### config.mk
export PLATFORM = ihp-sg13g2
export DESIGN_NAME = motor_ramp_controller
export DESIGN_NICKNAME = d
export VERILOG_FILES = /design/src/rtl/lidar_motor_pkg.sv /design/src/rtl/tach_edge_sync.sv /design/src/rtl/motor_ramp_controller.sv
export SDC_FILE = /design/constraint.sdc
export NUM_CORES = 1
export LEC_CHECK = 0
export BUFFER_PORTS_ARGS = -buffer_cell sg13g2_buf_2
export CORE_ASPECT_RATIO = 1.5
export CORE_MARGIN = 20
export CORE_UTILIZATION = 51
export DETAILED_ROUTE_END_ITERATION = 10
export GPL_ROUTABILITY_DRIVEN = 0
export PLACE_DENSITY = 0.7
export SYNTH_ARGS = -nofsm -noshare
export SYNTH_HDL_FRONTEND = slang
export SYNTH_SLANG_ARGS = --single-unit
### constraint.sdc
create_clock -name clk -period 2.8 [get_ports clk]
set_clock_uncertainty 0.05 [all_clocks]
set_input_delay 0.28 -clock clk [delete_from_list [all_inputs] [get_ports clk]]
set_output_delay 0.28 -clock clk [all_outputs]
set_load 0.01 [all_outputs]
### src/rtl/lidar_motor_pkg.sv
// Shared types and default constants for the lidar spindle motor ramp controller.
package lidar_motor_pkg;

  typedef enum logic [1:0] {
    ST_IDLE  = 2'd0,
    ST_RAMP  = 2'd1,
    ST_HOLD  = 2'd2,
    ST_FAULT = 2'd3
  } state_t;

  localparam int DEF_CLK_FREQ     = 100_000_000;
  localparam int DEF_STEP_HZ      = 1_000;
  localparam int DEF_STEP         = 1;
  localparam int DEF_MIN_RUN_DUTY = 64;
  localparam int DEF_STALL_TICKS  = 500;

endpackage

### src/rtl/tach_edge_sync.sv
// Two-flop synchroniser for the asynchronous tachometer input plus a
// rising-edge detector on the synchronised signal.
module tach_edge_sync (
  input  logic clk,
  input  logic reset,
  input  logic tach_in,
  output logic tach_edge
);

  logic tach_meta;
  logic tach_sync;
  logic tach_prev;

  // Resynchronise tach_in and keep one delayed copy for edge detection.
  always_ff @(posedge clk or posedge reset) begin
    if (reset) begin
      tach_meta <= 1'b0;
      tach_sync <= 1'b0;
      tach_prev <= 1'b0;
    end else begin
      tach_meta <= tach_in;
      tach_sync <= tach_meta;
      tach_prev <= tach_sync;
    end
  end

  assign tach_edge = tach_sync & ~tach_prev;

endmodule

### src/rtl/motor_ramp_controller.sv
// Ramps the motor PWM duty toward a commanded target at a fixed tick rate and
// trips into FAULT when the tachometer stops pulsing while the motor should run.
module motor_ramp_controller
  import lidar_motor_pkg::*;
#(
  parameter int CLK_FREQ     = DEF_CLK_FREQ,
  parameter int STEP_HZ      = DEF_STEP_HZ,
  parameter int STEP         = DEF_STEP,
  parameter int MIN_RUN_DUTY = DEF_MIN_RUN_DUTY,
  parameter int STALL_TICKS  = DEF_STALL_TICKS
) (
  input  logic       clk,
  input  logic       reset,
  input  logic       cmd_valid,
  output logic       cmd_ready,
  input  logic [7:0] cmd_duty,
  input  logic       tach_in,
  input  logic       fault_clear,
  output logic [7:0] duty_cycle,
  output logic       motor_en,
  output logic       busy,
  output logic       at_target,
  output logic       fault
);

  localparam int TICK_DIV = CLK_FREQ / STEP_HZ;
  localparam int TICK_W   = (TICK_DIV > 1) ? $clog2(TICK_DIV) : 1;
  localparam int STALL_W  = $clog2(STALL_TICKS + 1);

  state_t             state;
  state_t             state_n;
  logic [7:0]         target;
  logic [7:0]         target_n;
  logic [7:0]         duty_n;
  logic [STALL_W-1:0] stall_cnt;
  logic [STALL_W-1:0] stall_n;
  logic [TICK_W-1:0]  tick_cnt;
  logic               tick;
  logic               tach_edge;
  logic               accept;
  logic               motor_en_n;
  logic               busy_n;
  logic               at_target_n;
  logic               fault_n;
  logic               cmd_ready_n;

  // One step of at most STEP toward tgt; lands exactly on tgt when close,
  // so the result never wraps past 0 or 255.
  function automatic logic [7:0] step_toward(input logic [7:0] cur,
                                             input logic [7:0] tgt);
    logic [8:0] gap;
    logic [7:0] res;
    res = cur;
    if (tgt > cur) begin
      gap = {1'b0, tgt} - {1'b0, cur};
      res = (gap <= 9'(STEP)) ? tgt : cur + 8'(STEP);
    end else if (tgt < cur) begin
      gap = {1'b0, cur} - {1'b0, tgt};
      res = (gap <= 9'(STEP)) ? tgt : cur - 8'(STEP);
    end
    return res;
  endfunction

  tach_edge_sync u_tach_edge_sync (
    .clk       (clk),
    .reset     (reset),
    .tach_in   (tach_in),
    .tach_edge (tach_edge)
  );

  assign tick   = (tick_cnt == TICK_W'(TICK_DIV - 1));
  assign accept = cmd_valid && cmd_ready;

  // Free-running tick divider.
  always_ff @(posedge clk or posedge reset) begin
    if (reset) begin
      tick_cnt <= '0;
    end else if (tick) begin
      tick_cnt <= '0;
    end else begin
      tick_cnt <= tick_cnt + TICK_W'(1);
    end
  end

  // Next state, next duty/target, stall supervision and next output values.
  always_comb begin
    state_n  = state;
    duty_n   = duty_cycle;
    target_n = target;
    stall_n  = stall_cnt;

    if (accept) begin
      target_n = cmd_duty;
    end

    // A tach edge takes priority over a simultaneous tick.
    if (tach_edge || (int'(duty_cycle) < MIN_RUN_DUTY)) begin
      stall_n = '0;
    end else if (tick && (stall_cnt != STALL_W'(STALL_TICKS))) begin
      stall_n = stall_cnt + STALL_W'(1);
    end

    case (state)
      ST_IDLE: begin
        duty_n = 8'd0;
        if (target != 8'd0) begin
          state_n = ST_RAMP;
        end
      end
      ST_RAMP: begin
        // Steps use the target held this cycle; a command accepted now
        // only redirects the ramp from the next cycle on.
        if (tick) begin
          duty_n = step_toward(duty_cycle, target);
        end
        if (duty_cycle == target) begin
          state_n = (target == 8'd0) ? ST_IDLE : ST_HOLD;
        end
      end
      ST_HOLD: begin
        if (target != duty_cycle) begin
          state_n = ST_RAMP;
        end
      end
      ST_FAULT: begin
        duty_n   = 8'd0;
        target_n = 8'd0;
        stall_n  = fault_clear ? '0 : stall_cnt;
        if (fault_clear) begin
          state_n = ST_IDLE;
        end
      end
      default: begin
        state_n = ST_IDLE;
        duty_n  = 8'd0;
      end
    endcase

    // Stall trip overrides everything so fault and zero duty appear together.
    if ((state != ST_FAULT) && (stall_n == STALL_W'(STALL_TICKS))) begin
      state_n  = ST_FAULT;
      duty_n   = 8'd0;
      target_n = 8'd0;
    end

    motor_en_n  = (state_n == ST_RAMP) || (state_n == ST_HOLD);
    busy_n      = (state_n == ST_RAMP);
    fault_n     = (state_n == ST_FAULT);
    cmd_ready_n = (state_n != ST_FAULT);
    at_target_n = (duty_n == target_n) && (state_n != ST_FAULT);
  end

  // State, target, duty and stall counter registers.
  always_ff @(posedge clk or posedge reset) begin
    if (reset) begin
      state      <= ST_IDLE;
      target     <= 8'd0;
      duty_cycle <= 8'd0;
      stall_cnt  <= '0;
    end else begin
      state      <= state_n;
      target     <= target_n;
      duty_cycle <= duty_n;
      stall_cnt  <= stall_n;
    end
  end

  // Registered status outputs, aligned with the state they describe.
  always_ff @(posedge clk or posedge reset) begin
    if (reset) begin
      motor_en  <= 1'b0;
      busy      <= 1'b0;
      at_target <= 1'b0;
      fault     <= 1'b0;
      cmd_ready <= 1'b0;
    end else begin
      motor_en  <= motor_en_n;
      busy      <= busy_n;
      at_target <= at_target_n;
      fault     <= fault_n;
      cmd_ready <= cmd_ready_n;
    end
  end

endmodule
==> impl_metrics.toml <==
[timing]
max_slew_margin_pct = 84.1
setup_viol = 0
worst_pin_slew_ns = 0.399
maxSlewViolCount = 0
fin_crit_ns = 2.62
final_hold_viol_count = 0
drv_fanout = 0
fmax_mhz = 382
tns_ns = 0
grt_setup_unrepaired = "no"
period_share_pct = 93.5

[clock_tree]
cts_num_sinks = 52
cts_root_buf = "buf_8"
cts_tree = "built"
clk_latency_ns = 0.17
cts_buffers = 9
max-clock-path-buffers = 2
hold_buffers = 0
path_clk_slew_ns = 0.03
cts_max_level = 3

[floorplan]
taps = 0
top_level_ports = 26
initial_utilization_pct = 52.3
die_area_um2 = 25700
fp.dieW_um = 138
core_area_um2 = 14000
die_h_um = 187
rows = 38

[power_and_ir_drop]
p_switching_uw = 328
clock_power_share_pct = 25.0
combPwrFrac_pct = 12.4
p_int_uw = 1340
netSwitchingFraction_pct = 19.7
power_frac_seq_pct = 62.7
ir_drop_uv = 3760
pwr_density_cell_nw_per_um2 = 219
leakage_uw = 0.421

[logic_synthesis]
ys_seq_area_share_pct = 34.8
synthXorXnorAreaFrac_pct = 6.74
synthSimpleGateAreaFrac_pct = 32.6
netlist_top_cells_count = "nor2_1 (57), dfrbpq_1 (52), nand2_1 (50), o21ai_1 (44), a21oi_1 (28)"
ys_warn_count = 1
synth_top_area_cell = "dfrbpq_1"
ys_ff_latch = 52
yosysMostFrequentCell = "nor2_1"
synth_ff_type = "dfrbpq_1"
avgSynthCellArea_um2 = 13.8
yosysUniqueCellTypes = 37
yosys-top-cells-area = "dfrbpq_1 (35%), nor2_1 (5.6%), o21ai_1 (5.4%)"
syn_nets = 545
synth_comb_area_leader = "simple AND/OR/NAND/NOR gates"
synthMuxAreaShare_pct = 3.96
synth_area_um2 = 7320
synth_compound_area_share_pct = 14.0
syn-instance-count = 532
synth_top_area_share_pct = 34.8

[worst_setup_path]
crit_arrival_ns = 2.61
crit_path_end_kind = "register"
crit_type = "reg -> reg"
cp_max_fo = 8
critical_path_required_ns = 2.79
crit_start = "duty_cycle[2]"
startpoint_type = "register"
reg2reg_depth = 14
rr_startpoint = "duty_cycle[2]"

[layout]
antennaDiodeCount = 0
drive_gt1_share_pct = 8.47
areaGrowthSynthToFinish_pct = 3.94
final_nets = 578
postLayoutCoreUtil_pct = 54.4

[grt]
grt_pass1_wl_mm = 24.2
grt_max_degree = 9
grtUsageTotal_pct = 8.27
antenna_found_initial = 0
grt_pass1_vias = 3817
grt-ovfl-total = 0

[outcome]
status = "complete, no violations"

[placement]
io_buffers = 25
dp_hpwl_mm = 12.0

[routing]
drt_iter0_markers = 251
drcViolationCount = 0
wirelength_mm = 15.2
vias = 4003
ant_nets = 0
wl_per_cell_um = 26.8
firstDrtPassIters = 4
vias_per_cell = 7.06

[min_path]
hp-class = "reg -> reg"
worstHoldStart = "u_tach_edge_sync.tach_meta"
holdPathStages = 0

[job]
cap_violations = 0
## cells by family after synthesis
family | after synthesis
and+or+nand+nor | 265
buffers and inverters | 64
AOI/OAI and AO/OA | 101
xor gates and xnor gates | 34
muxes | 16
DFF | 52
## through the flow
| stage | area (µm²) | setup WS (ns) | cells | hold WS [ns] | total power, µW |
|---|---|---|---|---|---|
| CTS | 7600 | 0.147 | 566 | 0.134 | 1680 |
| finish | 7610 | 0.183 | 567 | 0.143 | 1670 |
| detailed placement | 7370 | 0.171 | 553 | 0.136 | 1260 |
| floorplan | 7320 | 0.623 | 532 | 0.134 | 1210 |
| global route | 7610 | 0.00218 | 567 | 0.131 | 1730 |
| global placement | 7370 | 0.182 | 553 | 0.135 | 1250 |
## metal layers
layer	wire, µm	part of all wire [%]	GRT usage (%)
Metal4	1390	9.1	0.828
Metal2	8630	57	25.1
Metal3	5160	34	9.63
Metal5	8	0.053	0
## flip-flops by register name, summed over array words and instances, names as in the netlist, 2 cells and up
| signal | cells |
|---|---|
| tick_cnt | 17 |
| target | 8 |
| duty_cycle | 8 |
| state | 2 |
| stall_cnt | 9 |
## power by group through the flow
stage	combinational (µW)	sequential [µW]	clock, µW
finish	206	1050	417
detailed placement	202	1060	0
CTS	204	1050	425
global placement	199	1060	0
global route	226	1050	453
floorplan	176	1040	0
## worst max-delay path, stage by stage, from the launching register on
cell      delay [ns]
dfrbpq_1        0.25
inv_1           0.14
a221oi_1        0.33
or2_1           0.18
a21oi_1         0.07
a221oi_1        0.15
nand3_1         0.18
nor2_1          0.13
buf_1           0.20
mux2_1          0.20
a221oi_1        0.23
xor2_1          0.12
nor2_1          0.07
nand4_1         0.11
a21oi_1         0.09
## placed cells by master, fill, tap and decap left out, types with 3 or more instances in the layout
cell	instances
nor2_1	57
dfrbpq_1	52
nand2_1	50
o21ai_1	44
buf_1	38
a21oi_1	28
inv_1	26
buf_2	26
nand3_1	22
nor3_1	21
xnor2_1	17
xor2_1	17
nand2b_1	16
nor4_1	16
mux2_1	16
nor2b_1	14
and2_1	13
nand4_1	13
a22oi_1	10
or2_1	10
a221oi_1	10
buf_8	9
a21o_1	8
and3_1	8
nand3b_1	5
and4_1	4
nor2b_2	4
or3_1	3
## timing repair
| action | 4_1_cts | 5_1_grt |
|---|---|---|
| endpoints found under the setup margin | 0 | 1 |
| endpoints found under the hold margin | 0 | 0 |
| resized for setup | 0 | 1 |
| setup buffers | 0 | 1 |
## final timing paths
check | slack, ns | end
max | 0.18 | at_target
min | 0.14 | u_tach_edge_sync.tach_sync
max reg2reg | 0.18 | at_target
min reg2reg | 0.14 | u_tach_edge_sync.tach_sync
max in group asynchronous | 1.59 | tick_cnt[12]
min in group asynchronous | 0.33 | stall_cnt[7]
## final cells by class
type	count	area, µm²
Fill cell	850	6380
Multi-Input combinational cell	416	4200
Sequential cell	52	2550
Timing Repair Buffer	64	512
Clock buffer	9	212
Inverter	22	120
Clock inverter	4	21.8
(Power assumes the default switching activity.)
